$ cat src/rtl/pixel_sequencer.sv
`default_nettype none
// ============================================================================
// Module      : pixel_sequencer
// Description : Per-pixel sequencer between the UART receiver, the colour
//               transform core and the UART transmitter. Assembles R/G/B
//               bytes into a pixel, launches the core with the latched mode,
//               returns the three result bytes to the transmitter, counts
//               pixels per frame and reports rx errors, timeouts and drops.
//               Optional inter-byte timeout: define PIXSEQ_TIMEOUT_EN.
// Revision    : 1.0 - initial release
// ============================================================================
module pixel_sequencer #(
    parameter int PIX_CNT_W   = 16,
    parameter int TIMEOUT_CYC = 1024
) (
    input  logic                 clk,
    input  logic                 rst,
    input  logic [7:0]           rx_data,
    input  logic                 data_ready,
    input  logic                 rx_error,
    input  logic [1:0]           mode,
    input  logic [PIX_CNT_W-1:0] frame_len,
    input  logic                 core_done,
    input  logic [7:0]           core_r,
    input  logic [7:0]           core_g,
    input  logic [7:0]           core_b,
    input  logic                 tx_busy,
    output logic [7:0]           pix_r,
    output logic [7:0]           pix_g,
    output logic [7:0]           pix_b,
    output logic [1:0]           core_mode,
    output logic                 core_start,
    output logic [7:0]           tx_data,
    output logic                 tx_start,
    output logic [PIX_CNT_W-1:0] pixel_count,
    output logic                 frame_done,
    output logic                 err,
    output logic [1:0]           err_code
);

    // Sequencer states; each TX state is followed by a one-cycle guard state
    // covering the gap before the transmitter raises tx_busy.
    localparam logic [3:0] c_ST_IDLE      = 4'd0;
    localparam logic [3:0] c_ST_GET_G     = 4'd1;
    localparam logic [3:0] c_ST_GET_B     = 4'd2;
    localparam logic [3:0] c_ST_START     = 4'd3;
    localparam logic [3:0] c_ST_WAIT_CORE = 4'd4;
    localparam logic [3:0] c_ST_TX_R      = 4'd5;
    localparam logic [3:0] c_ST_TX_R_GRD  = 4'd6;
    localparam logic [3:0] c_ST_TX_G      = 4'd7;
    localparam logic [3:0] c_ST_TX_G_GRD  = 4'd8;
    localparam logic [3:0] c_ST_TX_B      = 4'd9;
    localparam logic [3:0] c_ST_TX_B_GRD  = 4'd10;

    localparam logic [1:0] c_ERR_RX      = 2'd1;
    localparam logic [1:0] c_ERR_TIMEOUT = 2'd2;
    localparam logic [1:0] c_ERR_DROP    = 2'd3;

    // Reject out-of-range timeout settings at elaboration.
    generate
        if (TIMEOUT_CYC < 2 || TIMEOUT_CYC > 65535) begin : g_bad_timeout
            $error("pixel_sequencer: TIMEOUT_CYC must be within 2..65535");
        end
    endgenerate

    logic [3:0]           r_state;
    logic [7:0]           r_res_r;
    logic [7:0]           r_res_g;
    logic [7:0]           r_res_b;
    logic [PIX_CNT_W-1:0] r_frame_len;

    logic                 w_capture_state;
    logic                 w_get_state;
    logic                 w_rx_err;
    logic                 w_drop;
    logic                 w_timeout;
    logic [PIX_CNT_W-1:0] w_pix_inc;

    assign w_get_state     = (r_state == c_ST_GET_G) || (r_state == c_ST_GET_B);
    assign w_capture_state = (r_state == c_ST_IDLE) || w_get_state;
    assign w_rx_err        = data_ready && rx_error && w_capture_state;
    assign w_drop          = data_ready && !w_capture_state;
    assign w_pix_inc       = pixel_count + PIX_CNT_W'(1);

`ifdef PIXSEQ_TIMEOUT_EN
    // Counter value k means k full idle cycles have elapsed since the last
    // byte; expiry fires when the next increment would reach TIMEOUT_CYC-1.
    localparam logic [15:0] c_TO_LAST = 16'(TIMEOUT_CYC - 2);

    logic [15:0] r_to_cnt;

    assign w_timeout = w_get_state && !data_ready && (r_to_cnt == c_TO_LAST);

    // Inter-byte idle counter, restarted by every received byte.
    always_ff @(posedge clk or posedge rst) begin
        if (rst) begin
            r_to_cnt <= 16'd0;
        end else if (data_ready || !w_get_state) begin
            r_to_cnt <= 16'd0;
        end else begin
            r_to_cnt <= r_to_cnt + 16'd1;
        end
    end
`else
    assign w_timeout = 1'b0;
`endif

    // Main sequencer: state, captured pixel, results, counters and pulses.
    always_ff @(posedge clk or posedge rst) begin
        if (rst) begin
            r_state     <= c_ST_IDLE;
            r_res_r     <= 8'd0;
            r_res_g     <= 8'd0;
            r_res_b     <= 8'd0;
            r_frame_len <= '0;
            pix_r       <= 8'd0;
            pix_g       <= 8'd0;
            pix_b       <= 8'd0;
            core_mode   <= 2'd0;
            core_start  <= 1'b0;
            tx_data     <= 8'd0;
            tx_start    <= 1'b0;
            pixel_count <= '0;
            frame_done  <= 1'b0;
            err         <= 1'b0;
            err_code    <= 2'd0;
        end else begin
            core_start <= 1'b0;
            tx_start   <= 1'b0;
            frame_done <= 1'b0;
            err        <= 1'b0;
            err_code   <= 2'd0;

            // Single error pulse per cycle, rx_error outranking timeout and drop.
            if (w_rx_err) begin
                err      <= 1'b1;
                err_code <= c_ERR_RX;
            end else if (w_timeout) begin
                err      <= 1'b1;
                err_code <= c_ERR_TIMEOUT;
            end else if (w_drop) begin
                err      <= 1'b1;
                err_code <= c_ERR_DROP;
            end

            case (r_state)
                c_ST_IDLE: begin
                    if (data_ready && !rx_error) begin
                        pix_r   <= rx_data;
                        r_state <= c_ST_GET_G;
                    end
                end

                c_ST_GET_G: begin
                    if (data_ready) begin
                        if (rx_error) begin
                            r_state <= c_ST_IDLE;
                        end else begin
                            pix_g   <= rx_data;
                            r_state <= c_ST_GET_B;
                        end
                    end else if (w_timeout) begin
                        r_state <= c_ST_IDLE;
                    end
                end

                c_ST_GET_B: begin
                    if (data_ready) begin
                        if (rx_error) begin
                            r_state <= c_ST_IDLE;
                        end else begin
                            // Decide here so core_start and core_mode are
                            // already registered during the START cycle.
                            pix_b      <= rx_data;
                            core_mode  <= mode;
                            core_start <= (mode != 2'd0);
                            if (pixel_count == '0) begin
                                r_frame_len <= frame_len;
                            end
                            r_state <= c_ST_START;
                        end
                    end else if (w_timeout) begin
                        r_state <= c_ST_IDLE;
                    end
                end

                c_ST_START: begin
                    if (core_mode != 2'd0) begin
                        r_state <= c_ST_WAIT_CORE;
                    end else begin
                        r_res_r <= pix_r;
                        r_res_g <= pix_g;
                        r_res_b <= pix_b;
                        r_state <= c_ST_TX_R;
                    end
                end

                c_ST_WAIT_CORE: begin
                    if (core_done) begin
                        r_res_r <= core_r;
                        r_res_g <= core_g;
                        r_res_b <= core_b;
                        r_state <= c_ST_TX_R;
                    end
                end

                c_ST_TX_R: begin
                    if (!tx_busy) begin
                        tx_data  <= r_res_r;
                        tx_start <= 1'b1;
                        r_state  <= c_ST_TX_R_GRD;
                    end
                end

                c_ST_TX_R_GRD: r_state <= c_ST_TX_G;

                c_ST_TX_G: begin
                    if (!tx_busy) begin
                        tx_data  <= r_res_g;
                        tx_start <= 1'b1;
                        r_state  <= c_ST_TX_G_GRD;
                    end
                end

                c_ST_TX_G_GRD: r_state <= c_ST_TX_B;

                c_ST_TX_B: begin
                    if (!tx_busy) begin
                        tx_data  <= r_res_b;
                        tx_start <= 1'b1;
                        r_state  <= c_ST_TX_B_GRD;
                        if ((r_frame_len != '0) && (w_pix_inc == r_frame_len)) begin
                            pixel_count <= '0;
                            frame_done  <= 1'b1;
                        end else begin
                            pixel_count <= w_pix_inc;
                        end
                    end
                end

                c_ST_TX_B_GRD: r_state <= c_ST_IDLE;

                default: r_state <= c_ST_IDLE;
            endcase
        end
    end

endmodule
`default_nettype wire

$ cat config.mk
export PLATFORM = ihp-sg13g2
export DESIGN_NAME = pixel_sequencer
export DESIGN_NICKNAME = d
export VERILOG_FILES = /design/src/rtl/pixel_sequencer.sv
export SDC_FILE = /design/constraint.sdc
export NUM_CORES = 1
export LEC_CHECK = 0
export CORE_MARGIN = 24
export CORE_UTILIZATION = 55
export DETAILED_ROUTE_END_ITERATION = 16
export DONT_BUFFER_PORTS = 1
export GPL_TIMING_DRIVEN = 0
export PLACE_DENSITY_LB_ADDON = 0.2
export SLEW_MARGIN = 15
export SYNTH_ARGS = -nofsm -noshare
export SYNTH_HDL_FRONTEND = slang
export SYNTH_SLANG_ARGS = --single-unit
$ cat constraint.sdc
create_clock -name clk -period 3.6 [get_ports clk]
set_input_delay 0.72 -clock clk [delete_from_list [all_inputs] [get_ports clk]]
set_output_delay 0.72 -clock clk [all_outputs]
set_load 0.02 [all_outputs]
==> impl_metrics.json, run 1 <==
{
  "status": "finished with violations",
  "violations": "fanout limit",
  "critPathCaptureType": "register",
  "synth.cell_area_um2": 9939,
  "gp_congestion": 0.5619,
  "dp_cells": 609,
  "setup.worst_path.class": "reg2reg",
  "coreArea_um2": 17270,
  "dieArea_um2": 33280,
  "dr.pass1.iters": 5,
  "pin_count": 112,
  "yosysTopAreaCell": "dfrbpq_1",
  "final_core_util": 0.6220,
  "leakagePower_nw": 470.7,
  "yosys-top-cells-area": "dfrbpq_1 49%, mux2_1 8.9%, a21oi_1 6.1%",
  "placementRows": 34,
  "die_x_um": 182.4,
  "seqPwrFrac": 0.562,
  "yosys.cell_types.count": 35,
  "cp-start-kind": "register",
  "postSynthAreaPerCell_um2": 17.65,
  "finalHoldViolations": 0,
  "fin_ws_ps": 1138,
  "syn_nets": 619,
  "area_growth_pct": 8.087,
  "p_per_area_nw_per_um2": 383.1,
  "power_frac_comb": 0.285,
  "synth_ff_type": "dfrbpq_1",
  "path_clk_slew_ps": 40,
  "drive_above_1_share": 0.07813,
  "setup_tns_ps": 0,
  "p_sw_mw": 1.222,
  "yosysWarningCount": 1,
  "fmax_mhz": 406.2,
  "instances_no_fill": 640,
  "n_tap_cell": 0,
  "vias": 4427,
  "drv_cap": 0,
  "slew_violations": 0,
  "synth_cells": 563,
  "ys_top_cells_by_count": "99 x dfrbpq_1, 67 x a21oi_1, 49 x mux2_1, 46 x nor2_1, 34 x nand2_1",
  "n_fill_cell": 889,
  "hp-class": "reg2reg",
  "yosysTopAreaCellShare": 0.4880,
  "start_util": 0.5754,
  "totalPowerFinal_mw": 4.116,
  "seq_area_frac_synth": 0.4880,
  "drv_fanout": 1,
  "crit_fanout": 8,
  "rsz0062_at_grt": "no",
  "final_nets": 685,
  "cts_resized": 0,
  "die_h_um": 182.4,
  "finClkSkew_ps": 6.382,
  "dp.final_hpwl_um": 17440,
  "period_needed_ps": 2462,
  "final_antenna_net_count": 0,
  "peakVddDrop_mv": 7.272,
  "via_per_inst": 6.917,
  "grt_pass1_wl_um": 32510,
  "holdBufCountCts": 0,
  "grt_overflow": 0,
  "port_buffers": 0,
  "cts_root_buf": "buf_4",
  "grt_pass1_vias": 4400,
  "ys_seq_elements": 99,
  "wirelength_um": 21510,
  "antenna_found_initial": 0,
  "cts_max_level": 4,
  "dp_slack_ps": 1146,
  "switching_share": 0.2968,
  "worstMarginPinSlew_ps": 413.5,
  "post-cts-setup-buffer-count": 0,
  "cts_num_sinks": 99,
  "slew-limit-headroom": 0.8351,
  "cts_buffer_depth": 2,
  "grt_usage": 0.08693,
  "period_share": 0.6838,
  "cts_buffers": 17,
  "grt_max_degree": 17,
  "wl_per_cell_um": 33.60,
  "clkPwrFrac": 0.153,
  "n_antenna_cell": 0,
  "intPower_mw": 2.894,
  "finalSetupViolations": 0,
  "dr.first_iter.drc_count": 323,
  "insertion_delay_ps": 340,
  "worst_ep_required_time_ps": 3830,
  "drc": 0,
  "crit_arrival_ps": 2690,
  "yosysMostFrequentCell": "dfrbpq_1",
  "cts_tree": "built"
}
## area by class of cell
type | count | area (µm²) | area share
inverter | 10 | 54.43 | 0.005067
timing repair buffer | 47 | 341.1 | 0.03175
multi-input combinational | 402 | 4324 | 0.4025
clock buffer | 17 | 391.9 | 0.03648
sequential | 99 | 4850 | 0.4514
clock inverter | 13 | 70.76 | 0.006587
buffer | 52 | 711.2 | 0.06620
## per-stage QoR
stage	instance area [µm²]	hold slack (ps)
after global placement	9939	294.9
after global routing	10740	313.8
after floorplan	9939	281.5
after detailed placement	10270	295.6
final	10740	307.8
after CTS	10740	310.0
## registers in the layout (all words and copies together), names as in the netlist, 4 cells and up
name / cells
pixel_count: 16
pix_r: 8
pix_b: 8
r_res_r: 8
pix_g: 8
r_res_b: 8
r_res_g: 8
r_state: 4
tx_data: 8
r_frame_len: 16
## layout by cell type (no fill, tap or decap)
cell type,instances
dfrbpq_1,99
buf_1,73
a21oi_1,67
mux2_1,49
nor2_1,46
nand2_1,34
buf_8,30
and2_1,27
inv_1,23
a21o_1,23
a22oi_1,22
nand2b_1,20
o21ai_1,20
nand3b_1,14
nor4_1,14
nand3_1,13
buf_2,8
nor3_1,8
or3_1,7
nor2b_1,6
xor2_1,6
nand4_1,5
and4_1,5
xnor2_1,4
buf_4,3
buf_16,2
nor4_2,2
a221oi_1,2
or2_1,2
nand2b_2,1
and3_1,1
nor2_2,1
or3_2,1
and4_2,1
and2_2,1
## worst paths after layout
kind                                             from                           to  slack [ps]  cells past startpoint
max in group asynchronous                         rst       r_state[3]$_DFFE_PP0P_        2030                      6
min                            r_res_r[1]$_DFFE_PP0P_       r_res_r[1]$_DFFE_PP0P_         310                      2
min in group asynchronous                         rst  r_frame_len[13]$_DFFE_PP0P_         850                      3
max reg2reg                pixel_count[5]$_DFFE_PP0P_   pixel_count[2]$_DFFE_PP0P_        1140                     13
max                        pixel_count[5]$_DFFE_PP0P_   pixel_count[2]$_DFFE_PP0P_        1140                     13
min reg2reg                    r_res_r[1]$_DFFE_PP0P_       r_res_r[1]$_DFFE_PP0P_         310                      2
## power groups by stage
stage	logic (mW)	clock network, mW	registers [mW]
2_1_floorplan	0.900	0	2.25
3_3_place_gp	1.07	0	2.34
3_5_place_dp	1.15	0	2.34
4_1_cts	1.16	0.642	2.33
5_1_grt	1.30	0.675	2.36
6_report	1.17	0.629	2.31
## critical path, stage by stage, from the launching register on
cell,delay (ps)
dfrbpq_1,290
buf_16,120
buf_1,140
nand4_1,130
buf_2,150
nor4_2,270
mux2_1,240
a221oi_1,170
and4_1,180
buf_4,110
buf_8,80
buf_1,190
a22oi_1,140
a21o_1,130
## routing by layer
metal,GRT usage,wire (µm),part of all wire
Metal2,0.2188,10960,0.51
Metal3,0.1365,9693,0.45
Metal4,0.001742,849,0.039
Metal5,0,3,0.00014
## kinds of logic after synthesis
group,count (synthesis),synth area share
buffers and inverters,62,0.07704
XOR/XNOR,10,0.01461
AO/OA/AOI/OAI,134,0.1357
multiplexers,49,0.08946
AND/OR/NAND/NOR,209,0.1952
flip-flops,99,0.4880
No activity file was read; power rests on OpenSTA's default activity.
==> inputs of run 2 (changes only) <==
--- a/config.mk
+++ b/config.mk
@@ -5,6 +5,7 @@
 export SDC_FILE = /design/constraint.sdc
 export NUM_CORES = 1
 export LEC_CHECK = 0
+export ABC_AREA = 1
 export CORE_MARGIN = 24
 export CORE_UTILIZATION = 55
 export DETAILED_ROUTE_END_ITERATION = 16
==> constraint.sdc (replaced) <==
create_clock -name clk -period 2.5 [get_ports clk]
set_input_delay 0.5 -clock clk [delete_from_list [all_inputs] [get_ports clk]]
set_output_delay 0.5 -clock clk [all_outputs]
set_load 0.02 [all_outputs]
==> impl_metrics.json, run 2 <==
{
  "dp_slack_ps": -169.9,
  "via_per_inst": 6.409,
  "rsz0062_at_grt": "no",
  "synth_cells": 593,
  "start_util": 0.5731,
  "cp_num_buf_inv": 4,
  "cp_slowest_cell": "dfrbpq_1",
  "dr.pass1.iters": 4,
  "postSynthAreaPerCell_um2": 15.56,
  "p_sw_mw": 1.589,
  "finClkSkew_ps": 5.743,
  "yosysTopAreaCellShare": 0.5255,
  "antenna_found_initial": 0,
  "port_buffers": 0,
  "status": "finished with violations",
  "critPathLaunch": "pixel_count[2]$_DFFE_PP0P_",
  "pin_count": 112,
  "wirelength_um": 20190,
  "insertion_delay_ps": 340,
  "seqPwrFrac": 0.625,
  "clkPwrFrac": 0.161,
  "worst_ep_required_time_ps": 2730,
  "r2r_start": "pixel_count[2]$_DFFE_PP0P_",
  "yosys.cell_types.count": 29,
  "layout_commonest_cell": "dfrbpq_1",
  "finalHoldViolations": 0,
  "instances_no_fill": 670,
  "cts_buffer_depth": 2,
  "critPathCaptureType": "register",
  "switching_share": 0.2819,
  "dieArea_um2": 31520,
  "vias": 4294,
  "drive_above_1_share": 0.08657,
  "ys_top_cells_by_count": "99 x dfrbpq_1, 89 x nand2_1, 73 x nor2_1, 69 x o21ai_1, 57 x inv_1",
  "yosysMostFrequentCell": "dfrbpq_1",
  "yosysWarningCount": 1,
  "intPower_mw": 4.047,
  "period_needed_ps": 2243,
  "n_fill_cell": 845,
  "die_x_um": 177.5,
  "hp-class": "in2reg",
  "final_antenna_net_count": 0,
  "yosysTopAreaCell": "dfrbpq_1",
  "p_per_area_nw_per_um2": 561.1,
  "ys_seq_elements": 99,
  "wl_per_cell_um": 30.13,
  "synth.cell_area_um2": 9230,
  "seq_area_um2": 4854,
  "grt_pass1_wl_um": 30510,
  "seq_area_frac_synth": 0.5255,
  "drv_fanout": 1,
  "area_growth_pct": 8.846,
  "gp_congestion": 0.5397,
  "die_h_um": 177.5,
  "crit_arrival_ps": 2470,
  "dr.first_iter.drc_count": 249,
  "path_clk_slew_ps": 40,
  "leakagePower_nw": 433.7,
  "slew-limit-headroom": 0.7477,
  "dp_cells": 632,
  "n_antenna_cell": 0,
  "yosys-top-cells-area": "dfrbpq_1 53%, nand2_1 7.0%, o21ai_1 6.8%",
  "worstPathCellList": "inv_1 -> nor3_2 -> nand4_1 -> nor3_2 -> nand4_1 -> buf_4 -> nor2_2 -> nand3_1 -> nand2_2 -> nand2b_2 -> nand2_1 -> nor2b_2 -> nand2_2 -> buf_8 -> buf_2 -> nand2_2 -> nand2_2",
  "holdBufCountCts": 0,
  "peakVddDrop_mv": 6.601,
  "cts_root_buf": "buf_4",
  "cp-start-kind": "register",
  "cp_common_cell": "nand2_2",
  "multiInputGateArea_um2": 3743,
  "grt_max_degree": 17,
  "cpPeakStageDelay_ps": 280,
  "grt_overflow": 0,
  "drv_cap": 0,
  "n_tap_cell": 0,
  "synth_ff_type": "dfrbpq_1",
  "coreArea_um2": 16110,
  "setup.worst_path.class": "reg2reg",
  "cts_tree": "built",
  "grt_pass1_vias": 4308,
  "fin_area_um2": 10050,
  "worstMarginPinSlew_ps": 632.5,
  "final_core_util": 0.6237,
  "slew_violations": 0,
  "crit_fanout": 8,
  "placementRows": 33,
  "syn_nets": 649,
  "grt_usage": 0.08783,
  "fin_ws_ps": 257.1,
  "hold_start": "mode[0]",
  "placed_cell_area_um2": 9513,
  "cts_max_level": 4,
  "fmax_mhz": 445.9,
  "drc": 0,
  "violations": "fanout limit",
  "final_nets": 715,
  "most-common-layout-cells": "97 x dfrbpq_1, 89 x nand2_1, 73 x nor2_1, 70 x inv_1, 69 x o21ai_1",
  "cp_top_family": "simple AND/OR/NAND/NOR gates",
  "period_share": 0.8971,
  "reg_top3": "pixel_count (16), r_frame_len (16)",
  "cts_num_sinks": 99,
  "power_frac_comb": 0.214,
  "dp.final_hpwl_um": 16080,
  "cts_buffers": 17,
  "finalSetupViolations": 0
}
[run 2: cell count changes after synthesis, moves of 8 or more]
cell | before | now
nand2_2 | 0 | 25
inv_1 | 10 | 57
mux2_1 | 49 | 19
nor2_1 | 46 | 73
a21oi_1 | 67 | 39
nand2b_1 | 20 | 30
o21ai_1 | 20 | 69
nand2_1 | 34 | 89
nand3b_1 | 14 | 1
buf_8 | 14 | 3
a22oi_1 | 22 | 4
buf_2 | 8 | 0
and2_1 | 27 | 1
a21o_1 | 23 | 0
[run 2: repair_timing]
action                     CTS  global route
setup endpoints to repair   10             8
gates resized for setup      0             3
setup buffers                3             5
pin swaps                    3             2
[run 2: power groups by stage]
stage          Clock (mW)  Sequential, mW  Combinational (mW)
2_1_floorplan           0            3.40               0.922
3_3_place_gp            0            3.56                1.11
3_5_place_dp            0            3.56                1.18
4_1_cts             0.927            3.53                1.19
5_1_grt             0.988            3.59                1.36
6_report            0.909            3.52                1.21
[run 2: logic make-up after synthesis]
logic type,Yosys count,share of synthesized area
and+or+nand+nor,266,0.2416
buffers and inverters,87,0.06900
AOI/OAI and AO/OA,112,0.1109
xor gates and xnor gates,10,0.01573
muxes,19,0.03735
DFF,99,0.5255
[run 2: per-layer routing]
metal	GRT usage	wire length, µm	share of wire
Metal5	0	7	0.00035
Metal2	0.2116	10000	0.50
Metal3	0.1445	9473	0.47
Metal4	0.002737	706	0.035
[run 2: final timing paths]
check,slack (ps),depth (start not counted),end
max,260,17,pixel_count[2]$_DFFE_PP0P_
max reg2reg,260,17,pixel_count[2]$_DFFE_PP0P_
min in group asynchronous,540,2,r_frame_len[9]$_DFFE_PP0P_
max in group asynchronous,1390,4,pix_b[7]$_DFFE_PP0P_
min reg2reg,310,2,r_res_g[3]$_DFFE_PP0P_
min,280,2,core_mode[0]$_DFFE_PP0P_
[run 2: per-stage QoR]
step                setup TNS, ps  hold WS, ps  power (mW)
finish                          0        276.1       5.637
global route                    0        250.6       5.936
CTS                             0        261.8       5.652
detailed placement          -1226        294.5       4.741
global placement           -44070        297.6       4.666
floorplan                       0        279.4       4.321
[run 2: area by class of cell]
| class | count | share of cell area |
|---|---|---|
| clock inverters | 13 | 0.007044 |
| repair buffers | 47 | 0.03486 |
| flip-flops and latches | 99 | 0.4831 |
| clock buffers | 17 | 0.03901 |
| inverters | 57 | 0.03088 |
| multi-input cells | 407 | 0.3726 |
| plain buffers | 30 | 0.03251 |
==> inputs of run 3 (changes only) <==
--- a/config.mk
+++ b/config.mk
@@ -11,7 +11,7 @@
 export DETAILED_ROUTE_END_ITERATION = 16
 export DONT_BUFFER_PORTS = 1
 export GPL_TIMING_DRIVEN = 0
-export PLACE_DENSITY_LB_ADDON = 0.2
+export PLACE_DENSITY = 0.83
 export SLEW_MARGIN = 15
 export SYNTH_ARGS = -nofsm -noshare
 export SYNTH_HDL_FRONTEND = slang
==> impl_metrics.json, run 3 (synthesized netlist as in run 2, its figures left out) <==
{
  "status": "finished with violations",
  "violations": "fanout limit",
  "worst_ep_required_time_ps": 2720,
  "cp_num_buf_inv": 4,
  "cts_buffer_depth": 2,
  "final_antenna_net_count": 0,
  "dr.first_iter.drc_count": 272,
  "cts_tree": "built",
  "wirelength_um": 19870,
  "die_x_um": 177.5,
  "cts_buffers": 17,
  "cp_common_cell": "nand2_2",
  "cp-start-kind": "register",
  "start_util": 0.5731,
  "r2r_slack_ps": 190,
  "cts_num_sinks": 99,
  "drive_above_1_share": 0.08670,
  "antenna_found_initial": 0,
  "crit_arrival_ps": 2540,
  "cts_root_buf": "buf_4",
  "area_growth_pct": 8.826,
  "period_needed_ps": 2314,
  "holdBufCountCts": 0,
  "path_depth": 17,
  "cp_slowest_cell": "dfrbpq_1",
  "cp_top_family": "simple AND/OR/NAND/NOR gates",
  "dieArea_um2": 31520,
  "hp-class": "in2reg",
  "critPathCaptureType": "register",
  "port_buffers": 0,
  "die_h_um": 177.5,
  "finalHoldViolations": 0,
  "grt_max_degree": 17,
  "drc": 0,
  "pin_count": 112,
  "r2r_start": "pixel_count[1]$_DFFE_PP0P_",
  "drv_fanout": 1,
  "drv_cap": 0,
  "rsz0062_at_grt": "no",
  "reg_top3": "pixel_count (16), r_frame_len (16)",
  "r2r_end": "pixel_count[2]$_DFFE_PP0P_",
  "coreArea_um2": 16110,
  "slew-limit-headroom": 0.7142,
  "critPathLaunch": "pixel_count[1]$_DFFE_PP0P_",
  "route.metal3.wl_um": 8947,
  "via_per_inst": 6.451,
  "grt_overflow": 0,
  "setup_tns_ps": 0,
  "insertion_delay_ps": 340,
  "rr_worst_depth": 17,
  "peakVddDrop_mv": 4.831,
  "cts_max_level": 4,
  "wl_metal2_um": 10150,
  "path_clk_slew_ps": 40,
  "p_per_area_nw_per_um2": 563.2,
  "crit_fanout": 8,
  "layout_commonest_cell": "dfrbpq_1",
  "dr.pass1.iters": 5,
  "fmax_mhz": 432.1,
  "n_antenna_cell": 0,
  "vias": 4316,
  "dp_slack_ps": -190.4,
  "grt_pass1_wl_um": 30330,
  "n_tap_cell": 0,
  "grt_usage": 0.08648,
  "totalPowerFinal_mw": 5.657,
  "dp.final_hpwl_um": 16030,
  "wl_per_cell_um": 29.70,
  "gp_congestion": 0.5396,
  "period_share": 0.9257,
  "finalSetupViolations": 0,
  "cpPeakStageDelay_ps": 310,
  "most-common-layout-cells": "98 x dfrbpq_1, 89 x nand2_1, 73 x nor2_1, 70 x inv_1, 69 x o21ai_1",
  "fin_ws_ps": 185.7,
  "cp-endpoint": "pixel_count[2]$_DFFE_PP0P_",
  "leakagePower_nw": 429.7,
  "finClkSkew_ps": 3.747,
  "worstPathCellList": "nand2_2 -> nor3_2 -> nand4_1 -> nor3_2 -> buf_1 -> buf_1 -> xnor2_1 -> xor2_1 -> o21ai_1 -> nor2b_1 -> nand3_1 -> nor2_2 -> nand2_2 -> buf_8 -> buf_2 -> nand2_2 -> nand2_2",
  "setup.worst_path.class": "reg2reg",
  "slew_violations": 0,
  "route.metal4.wl_um": 763,
  "final_nets": 714,
  "n_fill_cell": 838,
  "placementRows": 33,
  "grt_pass1_vias": 4319,
  "worstMarginPinSlew_ps": 716.5
}
==> run 3: routing by layer <==
layer	up-vias	part of all wire	global-route usage
Metal1	2142	-	-
Metal2	2029	0.51	0.2214
Metal3	143	0.45	0.1342
Metal4	2	0.038	0
Metal5	-	0.00040	0
==> run 3: worst min-delay path by stage <==
| stage | start | end | slack [ps] | depth (start not counted) |
|---|---|---|---|---|
| finish | mode[0] | core_start$_DFF_PP0_ | 280 | 2 |
| CTS | mode[0] | core_start$_DFF_PP0_ | 270 | 2 |
| floorplan | r_res_r[7]$_DFFE_PP0P_ | r_res_r[7]$_DFFE_PP0P_ | 280 | 2 |
| global route | mode[0] | core_start$_DFF_PP0_ | 260 | 2 |
| detailed placement | r_res_r[2]$_DFFE_PP0P_ | r_res_r[2]$_DFFE_PP0P_ | 290 | 2 |
| global placement | r_res_r[3]$_DFFE_PP0P_ | r_res_r[3]$_DFFE_PP0P_ | 300 | 2 |
==> run 3: power breakdown <==
part	switching, mW	internal (mW)	total, mW
sequential	0.526	3.01	3.53
clock	0.408	0.499	0.907
combinational	0.678	0.539	1.22
==> run 3: worst register-to-register path: cells and delay by family, from the launching register on <==
family | cells | stage delay (ps)
simple gates | 10 | 1120
compound gates | 1 | 60
buf+inv | 4 | 450
flops | 1 | 310
xor+xnor | 2 | 240
==> run 3: repair_timing <==
item / 4_1_cts / 5_1_grt
pin swaps: 3 / 3
setup buffers: 4 / 3
gates resized for setup: 0 / 2
hold endpoints to repair: 0 / 0
endpoints found under the setup margin: 8 / 8
==> run 3: area by class of cell <==
class / instances / area, µm² / area share
Sequential cell: 99 / 4852 / 0.4830
Multi-Input combinational cell: 407 / 3743 / 0.3727
Timing Repair Buffer: 46 / 350.2 / 0.03486
Clock buffer: 17 / 391.9 / 0.03902
Inverter: 57 / 310.3 / 0.03089
Buffer: 30 / 326.6 / 0.03251
Clock inverter: 13 / 70.76 / 0.007045
==> run 3: per-stage QoR <==
| stage | area, µm² | utilization | hold slack (ps) | std cells |
|---|---|---|---|---|
| 2_1_floorplan | 9230 | - | 279.4 | 593 |
| 3_3_place_gp | 9230 | 0.5731 | 297.4 | 593 |
| 3_5_place_dp | 9513 | 0.5906 | 294.9 | 632 |
| 4_1_cts | 10010 | 0.6216 | 269.0 | 666 |
| 5_1_grt | 10040 | 0.6236 | 258.5 | 669 |
| 6_report | 10040 | 0.6236 | 283.5 | 669 |
